The PDK used here is IHP SG13G2 with a modified .lib file: the timing, capacitance and power values were changed, while the .lef, .gds and wire RC files are unchanged. All results below are for the modified .lib, and differ from what the original PDK gives.

### src/rtl/lsu_pkg.sv
// Shared constants for the load/store unit: funct3 codes, FSM states,
// RAM size and the access legality check.
package lsu_pkg;

   localparam int RAM_WORDS = 1024;

   localparam logic [2:0] F3_B  = 3'b000;
   localparam logic [2:0] F3_H  = 3'b001;
   localparam logic [2:0] F3_W  = 3'b010;
   localparam logic [2:0] F3_BU = 3'b100;
   localparam logic [2:0] F3_HU = 3'b101;

   typedef enum logic [1:0] {
      IDLE,
      RD,
      WR,
      RESP
   } state_t;

   // Unsigned variants only exist for loads.
   function automatic logic is_legal(
      input logic        we,
      input logic [2:0]  f3,
      input logic [31:0] addr
   );
      logic ok;
      ok = addr < 32'(RAM_WORDS * 4);
      case (f3)
         F3_B:    ok = ok;
         F3_H:    ok = ok && !addr[0];
         F3_W:    ok = ok && (addr[1:0] == 2'b00);
         F3_BU:   ok = ok && !we;
         F3_HU:   ok = ok && !we && !addr[0];
         default: ok = 1'b0;
      endcase
      return ok;
   endfunction

endpackage

### src/rtl/lsu_align.sv
// Combinational data alignment: load byte/half extract with sign or zero
// extension, and store byte/half merge into a read-back word.
//   f3, off   : latched funct3 and addr[1:0]
//   word      : RAM word (live read data or buffered copy)
//   wdata     : right-aligned store data
//   ld_data   : extended load result
//   st_data   : word to write back
module lsu_align
   import lsu_pkg::*;
(
   input  logic [2:0]  f3,
   input  logic [1:0]  off,
   input  logic [31:0] word,
   input  logic [31:0] wdata,
   output logic [31:0] ld_data,
   output logic [31:0] st_data
);

   logic [7:0]  b;
   logic [15:0] h;

   always_comb begin
      b = word[8*off +: 8];
      h = off[1] ? word[31:16] : word[15:0];
   end

   always_comb begin
      ld_data = word;
      case (f3)
         F3_B:    ld_data = {{24{b[7]}}, b};
         F3_BU:   ld_data = {24'h0, b};
         F3_H:    ld_data = {{16{h[15]}}, h};
         F3_HU:   ld_data = {16'h0, h};
         default: ld_data = word;
      endcase
   end

   always_comb begin
      st_data = wdata;
      case (f3)
         F3_B: begin
            st_data = word;
            st_data[8*off +: 8] = wdata[7:0];
         end
         F3_H: begin
            st_data = word;
            if (off[1]) st_data[31:16] = wdata[15:0];
            else        st_data[15:0]  = wdata[15:0];
         end
         default: st_data = wdata;
      endcase
   end

endmodule

### src/rtl/lsu_ctrl.sv
// Load/store controller in front of a 1024-word RAM with combinational read.
// CPU side: clk, rst, req, we, funct3, addr, wdata -> busy, done, err, rdata.
// RAM side: mem_re, mem_we, mem_a, mem_wd -> mem_rd.
// Sub-word stores do read-modify-write (RD then WR); SW writes directly.
module lsu_ctrl
   import lsu_pkg::*;
(
   input  logic        clk,
   input  logic        rst,
   input  logic        req,
   input  logic        we,
   input  logic [2:0]  funct3,
   input  logic [31:0] addr,
   input  logic [31:0] wdata,
   output logic        busy,
   output logic        done,
   output logic        err,
   output logic [31:0] rdata,
   output logic        mem_re,
   output logic        mem_we,
   output logic [31:0] mem_a,
   output logic [31:0] mem_wd,
   input  logic [31:0] mem_rd
);

   state_t      state;
   logic        we_q;
   logic [2:0]  f3_q;
   logic [1:0]  off_q;
   logic [31:0] wdata_q;
   logic [31:0] buf_q;
   logic [31:0] word;
   logic [31:0] ld_data;
   logic [31:0] st_data;

   // Loads extract straight from the RAM during RD; the merge in WR
   // works from the word buffered at the end of RD.
   assign word = (state == RD) ? mem_rd : buf_q;

   lsu_align u_align (
      .f3      (f3_q),
      .off     (off_q),
      .word    (word),
      .wdata   (wdata_q),
      .ld_data (ld_data),
      .st_data (st_data)
   );

   // Gated by state so a reset during WR clears it with the state.
   assign mem_wd = (state == WR) ? st_data : 32'h0;

   always_ff @(posedge clk or posedge rst) begin
      if (rst) begin
         state   <= IDLE;
         we_q    <= 1'b0;
         f3_q    <= 3'b0;
         off_q   <= 2'b0;
         wdata_q <= 32'h0;
         buf_q   <= 32'h0;
         busy    <= 1'b0;
         done    <= 1'b0;
         err     <= 1'b0;
         rdata   <= 32'h0;
         mem_re  <= 1'b0;
         mem_we  <= 1'b0;
         mem_a   <= 32'h0;
      end else begin
         unique case (state)
            IDLE: begin
               if (req) begin
                  we_q    <= we;
                  f3_q    <= funct3;
                  off_q   <= addr[1:0];
                  wdata_q <= wdata;
                  busy    <= 1'b1;
                  if (!is_legal(we, funct3, addr)) begin
                     state <= RESP;
                     done  <= 1'b1;
                     err   <= 1'b1;
                     rdata <= 32'h0;
                  end else begin
                     err   <= 1'b0;
                     mem_a <= {2'b00, addr[31:2]};
                     if (we && funct3 == F3_W) begin
                        state  <= WR;
                        mem_we <= 1'b1;
                     end else begin
                        state  <= RD;
                        mem_re <= 1'b1;
                     end
                  end
               end
            end
            RD: begin
               buf_q  <= mem_rd;
               mem_re <= 1'b0;
               if (we_q) begin
                  state  <= WR;
                  mem_we <= 1'b1;
               end else begin
                  state <= RESP;
                  mem_a <= 32'h0;
                  done  <= 1'b1;
                  rdata <= ld_data;
               end
            end
            WR: begin
               mem_we <= 1'b0;
               mem_a  <= 32'h0;
               state  <= RESP;
               done   <= 1'b1;
               rdata  <= 32'h0;
            end
            RESP: begin
               done  <= 1'b0;
               err   <= 1'b0;
               busy  <= 1'b0;
               state <= IDLE;
            end
            default: state <= IDLE;
         endcase
      end
   end

endmodule
### config.mk
export PLATFORM = ihp-sg13g2
export DESIGN_NAME = lsu_ctrl
export DESIGN_NICKNAME = d
export VERILOG_FILES = /design/src/rtl/lsu_pkg.sv /design/src/rtl/lsu_align.sv /design/src/rtl/lsu_ctrl.sv
export SDC_FILE = /design/constraint.sdc
export NUM_CORES = 1
export LEC_CHECK = 0
export ABC_AREA = 1
export BUFFER_PORTS_ARGS = -buffer_cell sg13g2_buf_2
export CAP_MARGIN = 0
export CORE_AREA = 20 20 179 198
export CTS_CLUSTER_DIAMETER = 100
export DETAILED_ROUTE_END_ITERATION = 6
export DIE_AREA = 0 0 199 218
export LIB_FILES = /design/modified/sg13g2_stdcell_typ_1p20V_25C.lib
export PLACE_DENSITY_LB_ADDON = 0.12
export SLEW_MARGIN = 25
export SYNTH_ARGS = -nofsm -noshare
export SYNTH_HDL_FRONTEND = slang
export SYNTH_HIERARCHICAL = 1
export SYNTH_SLANG_ARGS = --single-unit
### constraint.sdc
create_clock -name clk -period 2.9 [get_ports clk]
set_clock_uncertainty 0.15 [all_clocks]
set_input_delay 0.58 -clock clk [delete_from_list [all_inputs] [get_ports clk]]
set_output_delay 0.58 -clock clk [all_outputs]
set_load 0.05 [all_outputs]
### ihp-sg13g2_excerpts/config.mk
# From ihp-sg13g2/config.mk (excerpt)
# The design's config.mk overrides what is set with ?=.
export DONT_USE_CELLS += \
sg13g2_lgcp_1 \
sg13g2_sighold \
sg13g2_slgcp_1 \
sg13g2_dfrbp_2
export IO_PLACER_V ?= Metal2
export IO_PLACER_H ?= Metal3
export CORE_MARGIN ?= 17.5
export PLACE_DENSITY ?= 0.65
export MIN_ROUTING_LAYER    ?= Metal2
export MAX_ROUTING_LAYER    ?= Metal5
### ihp-sg13g2_excerpts/tech.lef
# From ihp-sg13g2/lef/sg13g2_tech.lef (excerpt)
LAYER Metal1
  TYPE ROUTING ;
  DIRECTION HORIZONTAL ;
  PITCH 0.42 ;
  WIDTH 0.16 ;
END Metal1
LAYER Metal2
  TYPE ROUTING ;
  DIRECTION VERTICAL ;
  PITCH 0.48 ;
  WIDTH 0.20 ;
END Metal2
LAYER Metal3
  TYPE ROUTING ;
  DIRECTION HORIZONTAL ;
  PITCH 0.42 ;
  WIDTH 0.20 ;
END Metal3
LAYER Metal4
  TYPE ROUTING ;
  DIRECTION VERTICAL ;
  PITCH 0.48 ;
  WIDTH 0.20 ;
END Metal4
LAYER Metal5
  TYPE ROUTING ;
  DIRECTION HORIZONTAL ;
  PITCH 0.42 ;
  WIDTH 0.20 ;
END Metal5
# From ihp-sg13g2/lef/sg13g2_stdcell.lef (excerpt)
SITE CoreSite
  CLASS CORE ;
  SIZE 0.48 BY 3.78 ;
END CoreSite
### ihp-sg13g2_excerpts/setRC.tcl
# From ihp-sg13g2/setRC.tcl (excerpt)
# Resistance in kohm and capacitance in pF, per um of wire. Final timing uses extracted values instead.
set_layer_rc -layer Metal2 -resistance 2.53519E-03 -capacitance 1.69121E-04
set_layer_rc -layer Metal3 -resistance 1.54329E-03 -capacitance 1.82832E-04
set_layer_rc -layer Metal4 -resistance 6.31424E-04 -capacitance 1.66454E-04
set_layer_rc -layer Metal5 -resistance 6.84051E-04 -capacitance 8.57431E-05
set_wire_rc -signal -resistance 2.07259E-03 -capacitance 1.73072E-04
set_wire_rc -clock -resistance 2.48603E-03 -capacitance 1.44812E-04
### ihp-sg13g2_excerpts/modified/cells.lib
/* modified .lib: these are not the original PDK's values */
/* An excerpt, not the whole library; the values are the modified ones that the flow read. It holds,
   for a selection of cell families, the type with the most total area after synthesis of run 1. It
   also covers part of the worst setup path after layout of run 1. Some of that path's arcs have
   their delay table, with only the index points near the path's slews and loads. Where several
   tables fit an arc's edges, the slowest sets its delay; tables that set no delay on this path are
   left out. The other tables are samples, cut to their first index points. Other cells, attributes
   and tables are omitted. */
/* /design/modified/sg13g2_stdcell_typ_1p20V_25C.lib (modified) */
library (sg13g2_stdcell_typ_1p20V_25C) {
  delay_model : table_lookup;
  capacitive_load_unit (1,pf);
  leakage_power_unit : "1pW";
  time_unit : "1ns";
  voltage_unit : "1V";
  nom_voltage : 1.2;
  power_lut_template (POWER_7x7ds1) {
    variable_1 : input_transition_time;
    variable_2 : total_output_net_capacitance;
  }
  lu_table_template (TIMING_DELAY_7x7ds1) {
    variable_1 : input_net_transition;
    variable_2 : total_output_net_capacitance;
  }
  power_lut_template (passive_POWER_7x1ds1) {
    variable_1 : input_transition_time;
  }
  cell (sg13g2_a21oi_1) {
    area : 9.072;
    pin (Y) {
      direction : "output";
      function : "!((A1*A2)+B1)";
      timing () {
        related_pin : "B1";
        timing_sense : negative_unate;
        timing_type : combinational;
        when : "(A1 * !A2)";
        cell_fall (TIMING_DELAY_7x7ds1) {
          index_1 ("0.0186, 0.0966, 0.174");
          index_2 ("0.001, 0.0234");
          values ( \
            "0.0126888, 0.0423813", \
            "0.0251076, 0.0686981", \
            "0.0317162, 0.0883608" \
          );
        }
      }
    }
    pin (A1) {
      direction : "input";
      capacitance : 0.00262211;
      rise_capacitance : 0.00259775;
      fall_capacitance : 0.00264647;
    }
    pin (A2) {
      direction : "input";
      capacitance : 0.00265306;
      rise_capacitance : 0.00269336;
      fall_capacitance : 0.00261275;
    }
    pin (B1) {
      direction : "input";
      capacitance : 0.00250411;
      rise_capacitance : 0.00256546;
      fall_capacitance : 0.00244278;
    }
  }
  cell (sg13g2_a21oi_2) {
    area : 14.5152;
    cell_leakage_power : 364.024;
    pin (Y) {
      direction : "output";
      function : "!((A1*A2)+B1)";
    }
    pin (A1) {
      direction : "input";
      capacitance : 0.00505734;
      rise_capacitance : 0.00500956;
      fall_capacitance : 0.00510513;
    }
    pin (A2) {
      direction : "input";
      capacitance : 0.00528984;
      rise_capacitance : 0.00536908;
      fall_capacitance : 0.0052106;
    }
    pin (B1) {
      direction : "input";
      capacitance : 0.0049069;
      rise_capacitance : 0.00503004;
      fall_capacitance : 0.00478375;
    }
  }
  cell (sg13g2_and3_1) {
    area : 12.7008;
    cell_leakage_power : 233.193;
    pin (X) {
      direction : "output";
      function : "(A*B*C)";
      timing () {
        related_pin : "A";
        timing_sense : positive_unate;
        timing_type : combinational;
        cell_rise (TIMING_DELAY_7x7ds1) {
          index_1 ("0.0186, 0.0966");
          index_2 ("0.001, 0.0234");
          values ( \
            "0.0881024, 0.162198", \
            "0.119266, 0.193862" \
          );
        }
      }
    }
    pin (A) {
      direction : "input";
      capacitance : 0.00286536;
      rise_capacitance : 0.00285732;
      fall_capacitance : 0.0028734;
    }
    pin (B) {
      direction : "input";
      capacitance : 0.00284128;
      rise_capacitance : 0.00288888;
      fall_capacitance : 0.00279369;
    }
    pin (C) {
      direction : "input";
      capacitance : 0.0028504;
      rise_capacitance : 0.00291157;
      fall_capacitance : 0.00278924;
    }
  }
  cell (sg13g2_buf_16) {
    area : 45.36;
    cell_leakage_power : 2050.38;
    pin (X) {
      direction : "output";
      function : "A";
    }
    pin (A) {
      direction : "input";
      capacitance : 0.0173909;
      rise_capacitance : 0.0176825;
      fall_capacitance : 0.0170993;
    }
  }
  cell (sg13g2_buf_2) {
    area : 9.072;
    pin (X) {
      direction : "output";
      function : "A";
      timing () {
        related_pin : "A";
        timing_sense : positive_unate;
        timing_type : combinational;
        cell_rise (TIMING_DELAY_7x7ds1) {
          index_1 ("0.0186, 0.0966, 0.174");
          index_2 ("0.0468, 0.078");
          values ( \
            "0.0996996, 0.134274", \
            "0.130131, 0.164668", \
            "0.150439, 0.185028" \
          );
        }
      }
    }
    pin (A) {
      direction : "input";
      capacitance : 0.00267165;
      rise_capacitance : 0.00271626;
      fall_capacitance : 0.00262703;
    }
  }
  cell (sg13g2_dfrbpq_1) {
    area : 48.9888;
    cell_leakage_power : 719.828;
    pin (Q) {
      direction : "output";
      function : "IQ";
      timing () {
        related_pin : "CLK";
        timing_sense : non_unate;
        timing_type : rising_edge;
        cell_rise (TIMING_DELAY_7x7ds1) {
          index_1 ("0.0186, 0.0966, 0.174");
          index_2 ("0.001, 0.0234");
          values ( \
            "0.110982, 0.157305", \
            "0.137657, 0.184388", \
            "0.155882, 0.202527" \
          );
        }
      }
    }
    pin (CLK) {
      direction : "input";
      capacitance : 0.00240962;
      rise_capacitance : 0.00258333;
      fall_capacitance : 0.00220696;
      internal_power () {
        rise_power (passive_POWER_7x1ds1) {
          index_1 ("0.0186, 0.0966");
          values ( \
            "0.0182272, 0.0175898" \
          );
        }
      }
    }
    pin (D) {
      direction : "input";
      capacitance : 0.00123507;
      rise_capacitance : 0.00122629;
      fall_capacitance : 0.00124386;
    }
    pin (RESET_B) {
      direction : "input";
      capacitance : 0.00442539;
      rise_capacitance : 0.00443403;
      fall_capacitance : 0.00441819;
    }
    ff (IQ,IQN) {
      clear : "RESET_B'";
      clocked_on : "CLK";
      next_state : "D";
    }
  }
  cell (sg13g2_inv_1) {
    area : 5.4432;
    cell_leakage_power : 102.695;
    pin (Y) {
      direction : "output";
      function : "!(A)";
    }
    pin (A) {
      direction : "input";
      capacitance : 0.00358431;
      rise_capacitance : 0.003649;
      fall_capacitance : 0.00351964;
    }
  }
  cell (sg13g2_inv_4) {
    area : 10.8864;
    pin (Y) {
      direction : "output";
      function : "!(A)";
      timing () {
        related_pin : "A";
        timing_sense : negative_unate;
        timing_type : combinational;
        cell_fall (TIMING_DELAY_7x7ds1) {
          index_1 ("0.0186, 0.0966");
          index_2 ("0.001, 0.0936");
          values ( \
            "0.0172405, 0.0764412", \
            "0.0338991, 0.124738" \
          );
        }
      }
    }
    pin (A) {
      direction : "input";
      capacitance : 0.0140264;
      rise_capacitance : 0.0142779;
      fall_capacitance : 0.0137747;
    }
  }
  cell (sg13g2_mux2_1) {
    area : 18.144;
    cell_leakage_power : 399.069;
    pin (X) {
      direction : "output";
      function : "(!S*A0)+(S*A1)";
      timing () {
        related_pin : "S";
        timing_sense : positive_unate;
        timing_type : combinational;
        when : "(!A0 * A1)";
        cell_rise (TIMING_DELAY_7x7ds1) {
          index_1 ("0.0966, 0.174");
          index_2 ("0.0234, 0.039");
          values ( \
            "0.181451, 0.224808", \
            "0.205614, 0.249061" \
          );
        }
      }
      internal_power () {
        related_pin : "S";
        rise_power (POWER_7x7ds1) {
          index_1 ("0.0186, 0.0966");
          index_2 ("0.001, 0.0234, 0.039");
          values ( \
            "0.0135244, 0.0140915, 0.0141325", \
            "0.0133883, 0.0139266, 0.0140136" \
          );
        }
      }
    }
    pin (A0) {
      direction : "input";
      capacitance : 0.00228005;
      rise_capacitance : 0.00231487;
      fall_capacitance : 0.00224523;
    }
    pin (A1) {
      direction : "input";
      capacitance : 0.00236538;
      rise_capacitance : 0.00240006;
      fall_capacitance : 0.0023307;
    }
    pin (S) {
      direction : "input";
      capacitance : 0.00414125;
      rise_capacitance : 0.0041792;
      fall_capacitance : 0.0041033;
    }
  }
  cell (sg13g2_nand2_1) {
    area : 7.2576;
    cell_leakage_power : 162.491;
    pin (Y) {
      direction : "output";
      function : "!(A*B)";
      timing () {
        related_pin : "A";
        timing_sense : negative_unate;
        timing_type : combinational;
        cell_rise (TIMING_DELAY_7x7ds1) {
          index_1 ("0.0186, 0.0966");
          index_2 ("0.001, 0.0234");
          values ( \
            "0.0218093, 0.0833859", \
            "0.0419574, 0.124332" \
          );
        }
      }
      internal_power () {
        related_pin : "B";
        rise_power (POWER_7x7ds1) {
          index_1 ("0.0186, 0.0966");
          index_2 ("0.001, 0.0234, 0.039");
          values ( \
            "0.00316495, 0.00340433, 0.00336428", \
            "0.00291743, 0.00318346, 0.00319189" \
          );
        }
      }
    }
    pin (A) {
      direction : "input";
      capacitance : 0.00349198;
      rise_capacitance : 0.00354244;
      fall_capacitance : 0.00344151;
    }
    pin (B) {
      direction : "input";
      capacitance : 0.00360353;
      rise_capacitance : 0.0037462;
      fall_capacitance : 0.00346084;
    }
  }
  cell (sg13g2_nor2b_1) {
    area : 9.072;
    cell_leakage_power : 209.715;
    pin (Y) {
      direction : "output";
      function : "!(A+!B_N)";
      timing () {
        related_pin : "B_N";
        timing_sense : positive_unate;
        timing_type : combinational;
        cell_rise (TIMING_DELAY_7x7ds1) {
          index_1 ("0.0186, 0.0966, 0.174, 0.3294");
          index_2 ("0.001, 0.0234, 0.039");
          values ( \
            "0.0682961, 0.193039, 0.278344", \
            "0.100158, 0.225136, 0.310703", \
            "0.12064, 0.24579, 0.331326", \
            "0.149777, 0.275683, 0.361419" \
          );
        }
      }
    }
    pin (A) {
      direction : "input";
      capacitance : 0.00286501;
      rise_capacitance : 0.00293743;
      fall_capacitance : 0.00279259;
    }
    pin (B_N) {
      direction : "input";
      capacitance : 0.00222061;
      rise_capacitance : 0.00225021;
      fall_capacitance : 0.00219103;
    }
  }
  cell (sg13g2_o21ai_1) {
    area : 9.072;
    cell_leakage_power : 206.423;
    pin (Y) {
      direction : "output";
      function : "!((A1+A2)*B1)";
      timing () {
        related_pin : "A1";
        timing_sense : negative_unate;
        timing_type : combinational;
        cell_rise (TIMING_DELAY_7x7ds1) {
          index_1 ("0.0186, 0.0966, 0.174");
          index_2 ("0.001, 0.0234");
          values ( \
            "0.0421101, 0.140885", \
            "0.0600694, 0.1613", \
            "0.0717469, 0.178772" \
          );
        }
      }
    }
    pin (A1) {
      direction : "input";
      capacitance : 0.00401214;
      rise_capacitance : 0.00412237;
      fall_capacitance : 0.00390191;
    }
    pin (A2) {
      direction : "input";
      capacitance : 0.00397531;
      rise_capacitance : 0.00419777;
      fall_capacitance : 0.00375286;
    }
    pin (B1) {
      direction : "input";
      capacitance : 0.00381946;
      rise_capacitance : 0.00392655;
      fall_capacitance : 0.00371237;
    }
  }
  cell (sg13g2_or2_1) {
    area : 9.072;
    cell_leakage_power : 278.046;
    pin (X) {
      direction : "output";
      function : "(A+B)";
      timing () {
        related_pin : "A";
        timing_sense : positive_unate;
        timing_type : combinational;
        cell_rise (TIMING_DELAY_7x7ds1) {
          index_1 ("0.0186, 0.0966");
          index_2 ("0.001, 0.0234");
          values ( \
            "0.047348, 0.102766", \
            "0.0785655, 0.134424" \
          );
        }
      }
    }
    pin (A) {
      direction : "input";
      capacitance : 0.00278969;
      rise_capacitance : 0.00277901;
      fall_capacitance : 0.00280035;
    }
    pin (B) {
      direction : "input";
      capacitance : 0.00259575;
      rise_capacitance : 0.00265432;
      fall_capacitance : 0.00253716;
    }
  }
  cell (sg13g2_tielo) {
    area : 7.2576;
    cell_leakage_power : 141.728;
    pin (L_LO) {
      direction : "output";
      function : "0";
    }
  }
}
(results with the modified .lib)
; Word-level counts from Yosys, hierarchy flattened
; Cells that the tools add are included.
[totals]
register_bits = 141
latch_bits = 0
mem_bits_rw = 0
mem_bits_ro = 0
memories = 0
[classes]
add_sub_neg = 1
multipliers = 0
n_div = 0
magnitude_cmp = 1
n_eq_ne = 17
shift = 3
mux = 42
bitwise_logic = 0
reduce_logical = 21
[ops]
columns = cell, n
row1 = two-way mux 32 bit, 8
row2 = one-hot mux 32 bit (3 select lines), 2
row3 = one-hot mux 32 bit (4 select lines), 1
row4 = one-hot mux 32 bit (2 select lines), 1
row5 = two-way mux 16 bit, 3
row6 = negation 5 -> 34 bit, 1
row7 = "variable shift 8 x 34 -> 32 bit, first input constant", 1
row8 = indexed part select 8 x 34 -> 32 bit, 1
row9 = bitwise mux 32 bit, 1
row10 = "< comparator 32 x 13 -> 1 bit, second input constant", 1
row11 = indexed part select 32 x 6 -> 8 bit, 1
row12 = two-way mux 1 bit, 16
row13 = "!= test 2 bit, second input constant", 7
row14 = "== test 3 bit, second input constant", 4
row15 = AND reduction 4 bit, 3
row16 = one-hot mux 2 bit (4 select lines), 1
row17 = "== test 3 x 1 -> 1 bit, second input constant", 2
row18 = zero test 3 bit, 2
row19 = two-way mux 2 bit, 3
row20 = one-hot mux 1 bit (2 select lines), 3
row21 = logical AND 1 bit, 5
row22 = one-hot mux 1 bit (5 select lines), 1
row23 = AND reduction 5 bit, 1
row24 = "== test 2 bit, second input constant", 2
row25 = 10 further kinds, 14

; Depth between registers and ports, before layout
; Gate-level depths: netlist of run 1.
[depth]
ltp_word = 9
ltp_mapped = 16

; Modules after synthesis
; Netlist of run 1, hierarchy kept.
[by_module_without_submodules]
columns = mod, instances, cells_each, area_each_um2, seq_area_each_um2
row1 = lsu_ctrl, 1, 490, 10988.0, 6809.4
row2 = lsu_align, 1, 282, 2349.9, 0.0

; Worst setup path before layout of run 1
; No wires, ideal clock.
[synth_path]
path_type = input to output
startpoint = input port mem_rd[31]
endpoint = output port mem_wd[31]
t_arrival_ps = 1266
required_ps = 2170
path_slack_ps = 904
stages = 7
path_cell_list = mux2_1 -> nor2b_1 -> a21oi_1 -> nor2_1 -> a21oi_1 -> o21ai_1 -> nor2b_1
[synth_via]
elab_chain_cells = 4
[synth_rtl]
columns = item, line_no
row1 = from (decl), lsu_ctrl.sv:23  ; input logic [31:0] mem_rd
row2 = two-way mux 32 bit (*), n/a
row3 = two-way mux 16 bit or bitwise mux 32 bit (tied branches), "lsu_align.sv:47, lsu_align.sv:43"
row4 = one-hot mux 32 bit (2 select lines) (*), lsu_align.sv:40  ; case (f3)
row5 = via st_data[31], lsu_ctrl.sv:34  ; logic [31:0] st_data;
row6 = two-way mux 32 bit (*), lsu_ctrl.sv:50  ; assign mem_wd = (state == WR) ? st_data : 32'h0;
row7 = to (decl), lsu_ctrl.sv:22  ; output logic [31:0] mem_wd,
; The timed path passes the listed nets; every way through them passes the cells marked *.

; Worst setup path in the final report of run 1
[layout_path]
startpoint = register state[0]
endpoint = output port mem_wd[27]
[layout_via]
elab_chain_cells = 5
[layout_rtl]
columns = item, line_no
row1 = from (decl), lsu_ctrl.sv:26  ; state_t state;
row2 = from (signal assigned), lsu_ctrl.sv:54  ; state <= IDLE;
row3 = from (signal assigned), lsu_ctrl.sv:77  ; state <= RESP;
row4 = from (signal assigned), lsu_ctrl.sv:85  ; state <= WR;
row5 = == test 2 x 1 -> 1 bit (*), lsu_ctrl.sv:38  ; assign word = (state == RD) ? mem_rd : buf_q;
row6 = two-way mux 32 bit (*), n/a
row7 = via word[27], lsu_ctrl.sv:32  ; logic [31:0] word;
row8 = two-way mux 16 bit or bitwise mux 32 bit (tied branches), "lsu_align.sv:47, lsu_align.sv:43"
row9 = one-hot mux 32 bit (2 select lines) (*), lsu_align.sv:40
row10 = via st_data[27], lsu_ctrl.sv:34
row11 = two-way mux 32 bit (*), lsu_ctrl.sv:50
; Marks and branches as above.

; Use of the excerpt's cells after synthesis of run 1
[synth_cell_usage]
columns = cell, n, total_area_um2
row1 = dfrbpq_1, 139, 6809.4
row2 = mux2_1, 68, 1233.8
row3 = nand2_1, 91, 660.4
row4 = nor2b_1, 72, 653.2
row5 = a21oi_2, 41, 595.1
row6 = a21oi_1, 40, 362.9
row7 = inv_1, 59, 321.1
row8 = o21ai_1, 24, 217.7
row9 = buf_16, 4, 181.4
row10 = buf_2, 8, 72.6
row11 = inv_4, 2, 21.8
row12 = and3_1, 1, 12.7
row13 = or2_1, 1, 9.1
row14 = tielo, 1, 7.3
row15 = other types (14), 221, 2179.3
row16 = total, 772, 13337.8

; Cell delays on the worst setup path of the routed design of run 1
; Loads are pin plus wire capacitance. Wire resistance can move a delay away from a plain table lookup.
[layout_path_start]
path_type = register to output
launch_clk_at_ns = 0.2790
[layout_path_arcs]
columns = cell, arc, edges, wire_delay_in_ns, in_slew_ns, fanout, load_cap_pF, arc_delay_ns, t_out_ns
row1 = dfrbpq_1, CLK->Q, rise->rise, 0.0000, 0.0181, 3, 0.0220, 0.1541, 0.4331
row2 = inv_4, A->Y, rise->fall, 0.0001, 0.0684, 3, 0.0152, 0.0400, 0.4733
row3 = nor2_1, B->Y, fall->rise, 0.0000, 0.0267, 6, 0.0314, 0.2064, 0.6798
row4 = buf_1, A->X, rise->rise, 0.0008, 0.2550, 8, 0.0468, 0.1989, 0.8794
row5 = mux2_1, S->X, rise->rise, 0.0010, 0.1548, 6, 0.0341, 0.2290, 1.1094
row6 = nor2b_1, B_N->Y, rise->rise, 0.0006, 0.1452, 1, 0.0046, 0.1332, 1.2433
row7 = a21oi_1, B1->Y, rise->fall, 0.0000, 0.0618, 1, 0.0041, 0.0247, 1.2681
row8 = nor2_1, B->Y, fall->rise, 0.0000, 0.0361, 1, 0.0038, 0.0549, 1.3230
row9 = a21oi_1, B1->Y, rise->fall, 0.0000, 0.0540, 1, 0.0041, 0.0233, 1.3463
row10 = nand2_1, A->Y, fall->rise, 0.0000, 0.0372, 1, 0.0035, 0.0341, 1.3804
row11 = nor2b_1, B_N->Y, rise->rise, 0.0000, 0.0319, 1, 0.0045, 0.0934, 1.4738
row12 = buf_2, A->X, rise->rise, 0.0001, 0.0650, 1, 0.0546, 0.1256, 1.5995
[layout_capture]
t_arrival_ns = 1.6006
required_ns = 2.1700
path_slack_ns = 0.5694

(results with the modified .lib)
==> results of run 1 <==
==> final timing paths <==
path / startpoint / to / depth (start not counted)
max: state[0]$_DFFE_PP0P_ / mem_wd[27] / 11
min: mem_re$_DFFE_PP0P_ / mem_re$_DFFE_PP0P_ / 2
min in group asynchronous: rst / mem_a[10]$_DFFE_PP0P_ / 2
max in group asynchronous: rst / mem_we$_DFFE_PP0P_ / 5
min reg2reg: mem_re$_DFFE_PP0P_ / mem_re$_DFFE_PP0P_ / 2
max reg2reg: state[0]$_DFFE_PP0P_ / rdata[24]$_DFFE_PP0P_ / 14
==> registers in the layout (all words and copies together) (netlist names) <==
name,count
mem_we,1
done,1
buf_q,32
rdata,32
state,2
off_q,2
we_q,1
wdata_q,32
busy,1
err,1
mem_re,1
f3_q,3
mem_a,30
==> worst max-delay path, cell delays in order, from the launching register on <==
cell and delay [ns]:
dfrbpq_1 0.15, inv_4 0.04, nor2_1 0.21, buf_1 0.20, mux2_1 0.23, nor2b_1 0.13
a21oi_1 0.02, nor2_1 0.05, a21oi_1 0.02, nand2_1 0.03, nor2b_1 0.09, buf_2 0.13
==> power by group <==
group	total, mW	switching (mW)	internal (mW)
sequential	6.43	0.323	6.11
clock	2.95	0.669	2.28
combinational	4.70	2.60	2.10
==> cells in the final DEF (no fill, tap or decap), types with 2 or more instances in the layout <==
cell type | synthesis | final
nor3_2 | 3 | 3
inv_1 | 59 | 58
buf_16 | 4 | 16
a22oi_1 | 43 | 43
mux2_1 | 68 | 68
buf_1 | 15 | 70
buf_8 | 6 | 33
nor2_2 | 20 | 20
tielo | 1 | 2
nor2b_2 | 21 | 21
nand3_1 | 18 | 18
inv_4 | 2 | 2
dfrbpq_1 | 139 | 139
buf_2 | 8 | 212
nor2b_1 | 72 | 72
nand2_1 | 91 | 91
nand2_2 | 8 | 8
nor2_1 | 40 | 40
inv_2 | 38 | 39
o21ai_1 | 24 | 24
a21oi_2 | 41 | 41
nor3_1 | 2 | 2
a21oi_1 | 40 | 40
==> synthesized netlist by cell type (6+ instances only) <==
cell type / number / area, um^2
dfrbpq_1: 139 / 6810
nand2_1: 91 / 660
a22oi_1: 43 / 466
a21oi_1: 40 / 363
nand3_1: 18 / 163
inv_2: 38 / 276
nor2b_1: 72 / 653
nor2_1: 40 / 290
buf_2: 8 / 72.6
a21oi_2: 41 / 595
nand2_2: 8 / 87.1
buf_1: 15 / 109
nor2_2: 20 / 218
buf_8: 6 / 142
nor2b_2: 21 / 267
o21ai_1: 24 / 218
inv_1: 59 / 321
mux2_1: 68 / 1230
==> per-stage QoR <==
stage / hold slack, ns / instance area, um^2 / power, mW
after floorplan: 0.0726 / 13300 / 10.3
after global placement: 0.0409 / 15100 / 11.1
after detailed placement: 0.0377 / 15100 / 11.2
after CTS: 0.0461 / 16700 / 14.1
after global routing: 0.0636 / 16700 / 14.6
final: 0.0425 / 16700 / 14.1
==> per-layer routing <==
metal | vias up | track usage | part of all wire
Metal3 | 148 | 0.168 | 0.49
Metal5 | - | 0 | 0.00076
Metal1 | 3208 | - | -
Metal2 | 2766 | 0.223 | 0.48
Metal4 | 5 | 0.00183 | 0.034
==> kinds of logic after synthesis <==
kind of cell	count (synthesis)	share of synthesized area
muxes	68	0.0925
other	1	0.000544
AOI/OAI and AO/OA	149	0.124
buffers and inverters	137	0.0896
and+or+nand+nor	278	0.183
DFF	139	0.511
==> cell type report <==
cell class / instances / area [um^2] / share of cell area
sequential: 139 / 6810 / 0.408
inverter: 99 / 621 / 0.0371
timing repair buffer: 271 / 2330 / 0.140
multi-input combinational: 495 / 5330 / 0.319
clock buffer: 60 / 1600 / 0.0960
tie: 2 / 14.5 / 0.000869
==> impl_metrics.env, run 1 <==
export IMPL_status="complete, but fails checks"
export IMPL_violations="max-fanout violations"
export IMPL_reg2reg_slack_ns=1.01
export IMPL_pin_count=204
export IMPL_fillerInstances=1469
export IMPL_fin_crit_ns=2.33
export IMPL_place_congestion=0.594
export IMPL_wl_per_cell_um=29.6
export IMPL_die_x_um=199
export IMPL_diodes=0
export IMPL_finalCritPeriodShare=0.804
export IMPL_die_h_um=218
export IMPL_cp_end_kind="primary output"
export IMPL_cts_hold_fix_buffers=0
export IMPL_rows=46
export IMPL_tap_cells=0
export IMPL_cp_max_fo=8
export IMPL_maxSlewHeadroom=0.879
export IMPL_die_area_um2=43400
export IMPL_path_clk_slew_ns=0.02
export IMPL_ys_ff_latch=139
export IMPL_synth_area_per_cell_um2=17.3
export IMPL_setup_tns_final_ns=0
export IMPL_overflow=0
export IMPL_num_vias=6127
export IMPL_setup_viol=0
export IMPL_ys_seq_area_frac=0.511
export IMPL_grt_pass1_vias=6564
export IMPL_drc=0
export IMPL_root_buffer="buf_8"
export IMPL_synth_cell_types=28
export IMPL_cts_tree="done"
export IMPL_ant_nets=0
export IMPL_arrival_ns=1.60
export IMPL_drv_slew=0
export IMPL_synthFlopType="dfrbpq_1"
export IMPL_postCtsResizedCells=0
export IMPL_min_path_type="flop to flop"
export IMPL_clockBufferDepth=3
export IMPL_power_leakage_nw=1720
export IMPL_place_port_buffers=201
export IMPL_worstSetupPathType="flop to primary output"
export IMPL_drtIter0Drc=341
export IMPL_numClockSinks=139
export IMPL_vdd_drop_max_mv=8.82
export IMPL_syn_inst=772
export IMPL_fmax_mhz=429
export IMPL_grt_use_total=0.0969
export IMPL_critPathLaunchType="flop"
export IMPL_finalHoldViolCount=0
export IMPL_final_nets=1160
export IMPL_clk_latency_ns=0.28
export IMPL_maxCapViolations=0
export IMPL_fin_cells=1066
export IMPL_cts_max_level=5
export IMPL_start_util=0.484
export IMPL_post_place_cells=1006
export IMPL_ys_warn_count=4
export IMPL_cts_buffers=49
export IMPL_layout_drive_gt1_share=0.371
export IMPL_fin_util=0.607
export IMPL_cts_setup_buffers=0
export IMPL_routed_wirelength_mm=31.6
export IMPL_power_density_nw_per_um2=843
export IMPL_via_per_inst=5.75
export IMPL_metal3_wirelength_mm=15.3
export IMPL_drv_fanout=1
export IMPL_crit_required_ns=2.17
export IMPL_coreArea_um2=27500
export IMPL_area_growth_pct=25.2
export IMPL_wl_metal2_mm=15.1
export IMPL_fin_ws_ns=0.569
export IMPL_place_ws_ns=0.854
export IMPL_antenna_found_initial=0
export IMPL_worst_pin_slew_ns=0.303
export IMPL_synth_cell_area_um2=13300
export IMPL_first_pass_iters=6
export IMPL_grt_setup_unrepaired="no"
export IMPL_wl_metal4_mm=1.06
export IMPL_hpwl_mm=25.4
export IMPL_grt_max_degree=17
export IMPL_grt_pass1_wl_mm=46.8
Power figures use the tool's default switching activity.
==> run 2: changes to the inputs <==
--- a/config.mk
+++ b/config.mk
@@ -8,10 +8,10 @@
 export ABC_AREA = 1
 export BUFFER_PORTS_ARGS = -buffer_cell sg13g2_buf_2
 export CAP_MARGIN = 0
-export CORE_AREA = 20 20 179 198
+export CORE_AREA = 20 20 171 189
 export CTS_CLUSTER_DIAMETER = 100
 export DETAILED_ROUTE_END_ITERATION = 6
-export DIE_AREA = 0 0 199 218
+export DIE_AREA = 0 0 191 209
 export LIB_FILES = /design/modified/sg13g2_stdcell_typ_1p20V_25C.lib
 export PLACE_DENSITY_LB_ADDON = 0.12
 export SLEW_MARGIN = 25
==> constraint.sdc (replaced) <==
create_clock -name clk -period 2.4 [get_ports clk]
set_clock_uncertainty 0.15 [all_clocks]
set_input_delay 0.48 -clock clk [delete_from_list [all_inputs] [get_ports clk]]
set_output_delay 0.48 -clock clk [all_outputs]
set_load 0.05 [all_outputs]
(results with the modified .lib)
==> impl_metrics.env, run 2 (synthesized netlist as in run 1, its figures left out) <==
export IMPL_status="complete, but fails checks"
export IMPL_violations="max-fanout violations"
export IMPL_maxCapViolations=0
export IMPL_worstSetupPathType="flop to primary output"
export IMPL_cts_buffers=49
export IMPL_cts_max_level=5
export IMPL_grt_pass1_wl_mm=47.1
export IMPL_cp_depth=11
export IMPL_wl_metal2_mm=16.1
export IMPL_power_density_nw_per_um2=1020
export IMPL_highest_layer="Metal5"
export IMPL_drv_fanout=1
export IMPL_antenna_found_initial=0
export IMPL_diodes=0
export IMPL_overflow=0
export IMPL_grt_use_total=0.104
export IMPL_min_to="mem_re$_DFFE_PP0P_"
export IMPL_rr_startpoint="state[0]$_DFFE_PP0P_"
export IMPL_fin_crit_ns=2.27
export IMPL_routed_wirelength_mm=31.4
export IMPL_coreArea_um2=25100
export IMPL_largestRegisters="buf_q (32), rdata (32), wdata_q (32)"
export IMPL_area_growth_pct=25.3
export IMPL_worstPathCellList="inv_4, nor2_1, buf_1, mux2_1, nor2b_1, a21oi_1, nor2_1, a21oi_1, nand2_1, nor2b_1, buf_2"
export IMPL_setup_tns_final_ns=0
export IMPL_drtIter0Drc=339
export IMPL_setup_viol=0
export IMPL_hpwl_mm=25.4
export IMPL_min_path_cells=2
export IMPL_min_from="mem_re$_DFFE_PP0P_"
export IMPL_die_h_um=209
export IMPL_cts_setup_buffers=0
export IMPL_die_x_um=191
export IMPL_power_leakage_nw=1350
export IMPL_cts_tree="done"
export IMPL_die_area_um2=39900
export IMPL_cts_hold_fix_buffers=0
export IMPL_min_path_type="flop to flop"
export IMPL_clk_latency_ns=0.28
export IMPL_rows=44
export IMPL_layout_drive_gt1_share=0.376
export IMPL_cp_end_kind="primary output"
export IMPL_grt_max_degree=17
export IMPL_drc=0
export IMPL_final_area_um2=16700
export IMPL_arrival_ns=1.64
export IMPL_cp_max_fo=7
export IMPL_pin_count=204
export IMPL_grt_setup_unrepaired="no"
export IMPL_finalCritPeriodShare=0.944
export IMPL_drv_slew=0
export IMPL_via_per_inst=5.89
export IMPL_numClockSinks=139
export IMPL_start_util=0.532
export IMPL_critPathLaunchType="flop"
export IMPL_place_port_buffers=201
export IMPL_worst_pin_slew_ns=0.318
export IMPL_clockBufferDepth=3
export IMPL_ant_nets=0
export IMPL_crit_required_ns=1.77
export IMPL_layout_commonest_cell="buf_2"
export IMPL_maxSlewHeadroom=0.873
export IMPL_root_buffer="buf_8"
export IMPL_path_clk_slew_ns=0.02
export IMPL_slowest_delay_ns=0.23
export IMPL_final_nets=1160
export IMPL_first_pass_iters=4
export IMPL_tap_cells=0
export IMPL_wl_per_cell_um=29.5
export IMPL_fmax_mhz=441
export IMPL_worstReg2RegEnd="rdata[28]$_DFFE_PP0P_"
export IMPL_grt_pass1_vias=6445
export IMPL_crit_slowest_cell="nor2_1"
export IMPL_num_vias=6280
export IMPL_cp_top_family="simple AND/OR/NAND/NOR gates"
export IMPL_postCtsResizedCells=0
export IMPL_cp_buffers_inverters=3
export IMPL_place_congestion=0.604
export IMPL_wl_metal4_mm=1.35
export IMPL_metal3_wirelength_mm=14.0
export IMPL_placedInstanceArea_um2=15100
export IMPL_reg2reg_slack_ns=0.62
export IMPL_finalHoldViolCount=0
export IMPL_reg2regPathDepth=13
export IMPL_vdd_drop_max_mv=9.80
export IMPL_layout_common_cells="buf_2, dfrbpq_1, nand2_1"
run 2: changes by cell type in the layout (fill, tap and decap cells not counted):
cell / delta
buf_2: +6
buf_1: -6
run 2: where the power goes:
part	internal [mW]	switching, mW
Sequential	7.38	0.392
Combinational	2.56	3.16
Clock	2.75	0.810
Total	12.7	4.36
run 2: metal layers:
metal	up-vias	GRT usage
Metal1	3208	-
Metal2	2870	0.258
Metal3	198	0.164
Metal4	4	0.00519
Metal5	-	0
run 2: through the flow:
| step | hold WS (ns) | total power [mW] | utilization | setup slack (ns) | instances |
|---|---|---|---|---|---|
| floorplan | 0.0726 | 12.5 | - | 0.560 | 773 |
| global placement | 0.0405 | 13.4 | 0.603 | 0.512 | 1006 |
| detailed placement | 0.0368 | 13.5 | 0.603 | 0.426 | 1006 |
| CTS | 0.0461 | 17.1 | 0.667 | 0.125 | 1066 |
| global route | 0.0622 | 17.7 | 0.667 | 0.0310 | 1066 |
| finish | 0.0484 | 17.1 | 0.667 | 0.133 | 1066 |
run 2: cell type report:
class / count / area [um^2]
tie: 2 / 14.5
clock buffer: 60 / 1600
sequential: 139 / 6810
fill: 1268 / 8350
inverter: 99 / 621
timing repair buffer: 271 / 2340
multi-input combinational: 495 / 5330
run 2: how the worst max path moves through the flow:
stage | startpoint | to
floorplan | rst | buf_q[0]$_DFF_PP0_
global placement | state[0]$_DFFE_PP0P_ | mem_wd[27]
detailed placement | state[0]$_DFFE_PP0P_ | mem_wd[27]
CTS | state[0]$_DFFE_PP0P_ | mem_wd[27]
global route | state[0]$_DFFE_PP0P_ | mem_wd[27]
finish | state[0]$_DFFE_PP0P_ | mem_wd[30]
run 2: tightest hold or removal path, delay by kind of cell (launching register included):
| family | cells | cell delay, ns |
|---|---|---|
| DFF | 1 | 0.12 |
| and+or+nand+nor | 1 | 0.03 |
| AOI/OAI and AO/OA | 1 | 0.02 |
==> run 3: changes to the inputs <==
--- a/config.mk
+++ b/config.mk
@@ -8,13 +8,12 @@
 export ABC_AREA = 1
 export BUFFER_PORTS_ARGS = -buffer_cell sg13g2_buf_2
 export CAP_MARGIN = 0
-export CORE_AREA = 20 20 171 189
+export CORE_AREA = 20 20 208 229
 export CTS_CLUSTER_DIAMETER = 100
 export DETAILED_ROUTE_END_ITERATION = 6
-export DIE_AREA = 0 0 191 209
+export DIE_AREA = 0 0 228 249
 export LIB_FILES = /design/modified/sg13g2_stdcell_typ_1p20V_25C.lib
 export PLACE_DENSITY_LB_ADDON = 0.12
-export SLEW_MARGIN = 25
 export SYNTH_ARGS = -nofsm -noshare
 export SYNTH_HDL_FRONTEND = slang
 export SYNTH_HIERARCHICAL = 1
(results with the modified .lib)
==> impl_metrics.env, run 3 (synthesized netlist as in run 1, its figures left out) <==
export IMPL_drc=0
export IMPL_place_port_buffers=201
export IMPL_cp_end_kind="primary output"
export IMPL_via_per_inst=5.72
export IMPL_maxSlewHeadroom=0.861
export IMPL_setup_tns_final_ns=0
export IMPL_finalCritPeriodShare=0.884
export IMPL_clockBufferDepth=3
export IMPL_clock_power_share=0.209
export IMPL_violations="max-fanout violations"
export IMPL_drv_fanout=1
export IMPL_grt_busiest_layer="Metal2"
export IMPL_worst_pin_slew_ns=0.348
export IMPL_clk_latency_ns=0.28
export IMPL_grt_setup_unrepaired="no"
export IMPL_status="complete, but fails checks"
export IMPL_tap_cells=0
export IMPL_metal4_usage=0.000928
export IMPL_die_h_um=249
export IMPL_cp_max_fo=7
export IMPL_wl_metal4_mm=1.51
export IMPL_seqPwrFrac=0.454
export IMPL_fmax_mhz=471
export IMPL_cts_setup_buffers=0
export IMPL_path_clk_slew_ns=0.02
export IMPL_antenna_found_initial=0
export IMPL_wl_per_cell_um=32.2
export IMPL_finalHoldViolCount=0
export IMPL_hpwl_mm=28.1
export IMPL_numClockSinks=139
export IMPL_power_leakage_nw=3310
export IMPL_cts_buffers=49
export IMPL_place_ws_ns=0.425
export IMPL_fillerInstances=2402
export IMPL_diodes=0
export IMPL_crit_required_ns=1.77
export IMPL_root_buffer="buf_8"
export IMPL_die_area_um2=56800
export IMPL_fin_ws_ns=0.279
export IMPL_power_density_nw_per_um2=1020
export IMPL_min_path_type="flop to flop"
export IMPL_first_pass_iters=4
export IMPL_wl_metal2_mm=16.9
export IMPL_layout_commonest_cell="buf_2"
export IMPL_grt_pass1_wl_mm=50.1
export IMPL_overflow=0
export IMPL_metal3_wirelength_mm=16.0
export IMPL_rows=54
export IMPL_grt_use_metal3=0.136
export IMPL_worstSetupPathType="flop to primary output"
export IMPL_coreArea_um2=38300
export IMPL_largestRegisters="buf_q (32), rdata (32), wdata_q (32)"
export IMPL_arrival_ns=1.49
export IMPL_layout_drive_gt1_share=0.373
export IMPL_layout_common_cells="buf_2, dfrbpq_1, nand2_1"
export IMPL_switching_share=0.258
export IMPL_maxCapViolations=0
export IMPL_place_congestion=0.566
export IMPL_grt_pass1_vias=6603
export IMPL_area_growth_pct=25.5
export IMPL_die_x_um=228
export IMPL_critPathLaunchType="flop"
export IMPL_num_vias=6120
export IMPL_drv_slew=0
export IMPL_p_int_mw=12.7
export IMPL_grt_use_total=0.0806
export IMPL_pin_count=204
export IMPL_p_sw_mw=4.41
export IMPL_ant_nets=0
export IMPL_grt_max_degree=17
export IMPL_pwr_share_comb=0.337
export IMPL_vdd_drop_max_mv=19.3
export IMPL_cts_max_level=5
export IMPL_cts_tree="done"
export IMPL_fin_crit_ns=2.12
export IMPL_grt_util_metal2=0.191
export IMPL_final_nets=1164
export IMPL_hold_ws_ns=0.0411
export IMPL_setup_viol=0
export IMPL_cts_hold_fix_buffers=0
export IMPL_routed_wirelength_mm=34.5
export IMPL_start_util=0.348
export IMPL_drtIter0Drc=320
run 3: changes by cell type in the layout (fill, tap and decap cells not counted):
cell	previous run	this run
nor2_1	40	39
buf_2	218	215
buf_1	64	71
nor2_2	20	21
run 3: routing by layer:
layer / part of all wire / vias to the layer above
Metal3: 0.47 / 146
Metal4: 0.044 / 4
Metal2: 0.49 / 2754
Metal1: - / 3216
Metal5: 0.0022 / -
run 3: power groups by stage:
stage	combinational (mW)	sequential [mW]	clock, mW
floorplan	4.26	8.21	0
global placement	5.83	7.82	0
detailed placement	5.82	7.81	0
CTS	5.84	7.79	3.61
global route	6.25	7.86	3.72
finish	5.78	7.76	3.58
run 3: final timing paths:
check,startpoint,endpoint,slack [ns],depth (start not counted)
worst max-delay path,state[0]$_DFFE_PP0P_,mem_wd[26],0.28,11
worst min-delay path,mem_re$_DFFE_PP0P_,mem_re$_DFFE_PP0P_,0.04,2
worst max register to register,state[0]$_DFFE_PP0P_,rdata[26]$_DFFE_PP0P_,0.69,14
worst min register to register,mem_re$_DFFE_PP0P_,mem_re$_DFFE_PP0P_,0.04,2
max in group asynchronous,rst,mem_a[7]$_DFFE_PP0P_,1.31,5
min in group asynchronous,rst,mem_a[27]$_DFFE_PP0P_,0.37,3
run 3: final cells by class:
class                   instances  area [um^2]  area share
inverters                      99          621      0.0371
clock buffers                  60         1600      0.0958
repair buffers                275         2370       0.141
flip-flops and latches        139         6810       0.407
multi-input cells             495         5330       0.318
tie cells                       2         14.5    0.000867
run 3: what timing repair did:
item | in CTS | in global routing
gates resized for setup | 0 | 1
endpoints found under the hold margin | 0 | 0
setup endpoints to repair | 0 | 1
run 3: worst max-delay path, cell delays in order (launching register included):
cell and delay [ns]:
dfrbpq_1 0.15, inv_4 0.04, nor2_2 0.13, buf_1 0.17, mux2_1 0.27, nor2b_1 0.10
a21oi_1 0.04, nor2_1 0.03, a21oi_1 0.04, nand2_1 0.05, nor2b_1 0.07, buf_2 0.11
run 3: per-stage QoR:
stage	utilization	power, mW	instance area (um^2)	std cells
after floorplan	-	12.5	13300	773
after CTS	0.437	17.2	16700	1070
after global placement	0.395	13.7	15100	1010
after detailed placement	0.395	13.6	15100	1010
after global routing	0.437	17.8	16700	1070
final	0.437	17.1	16700	1070
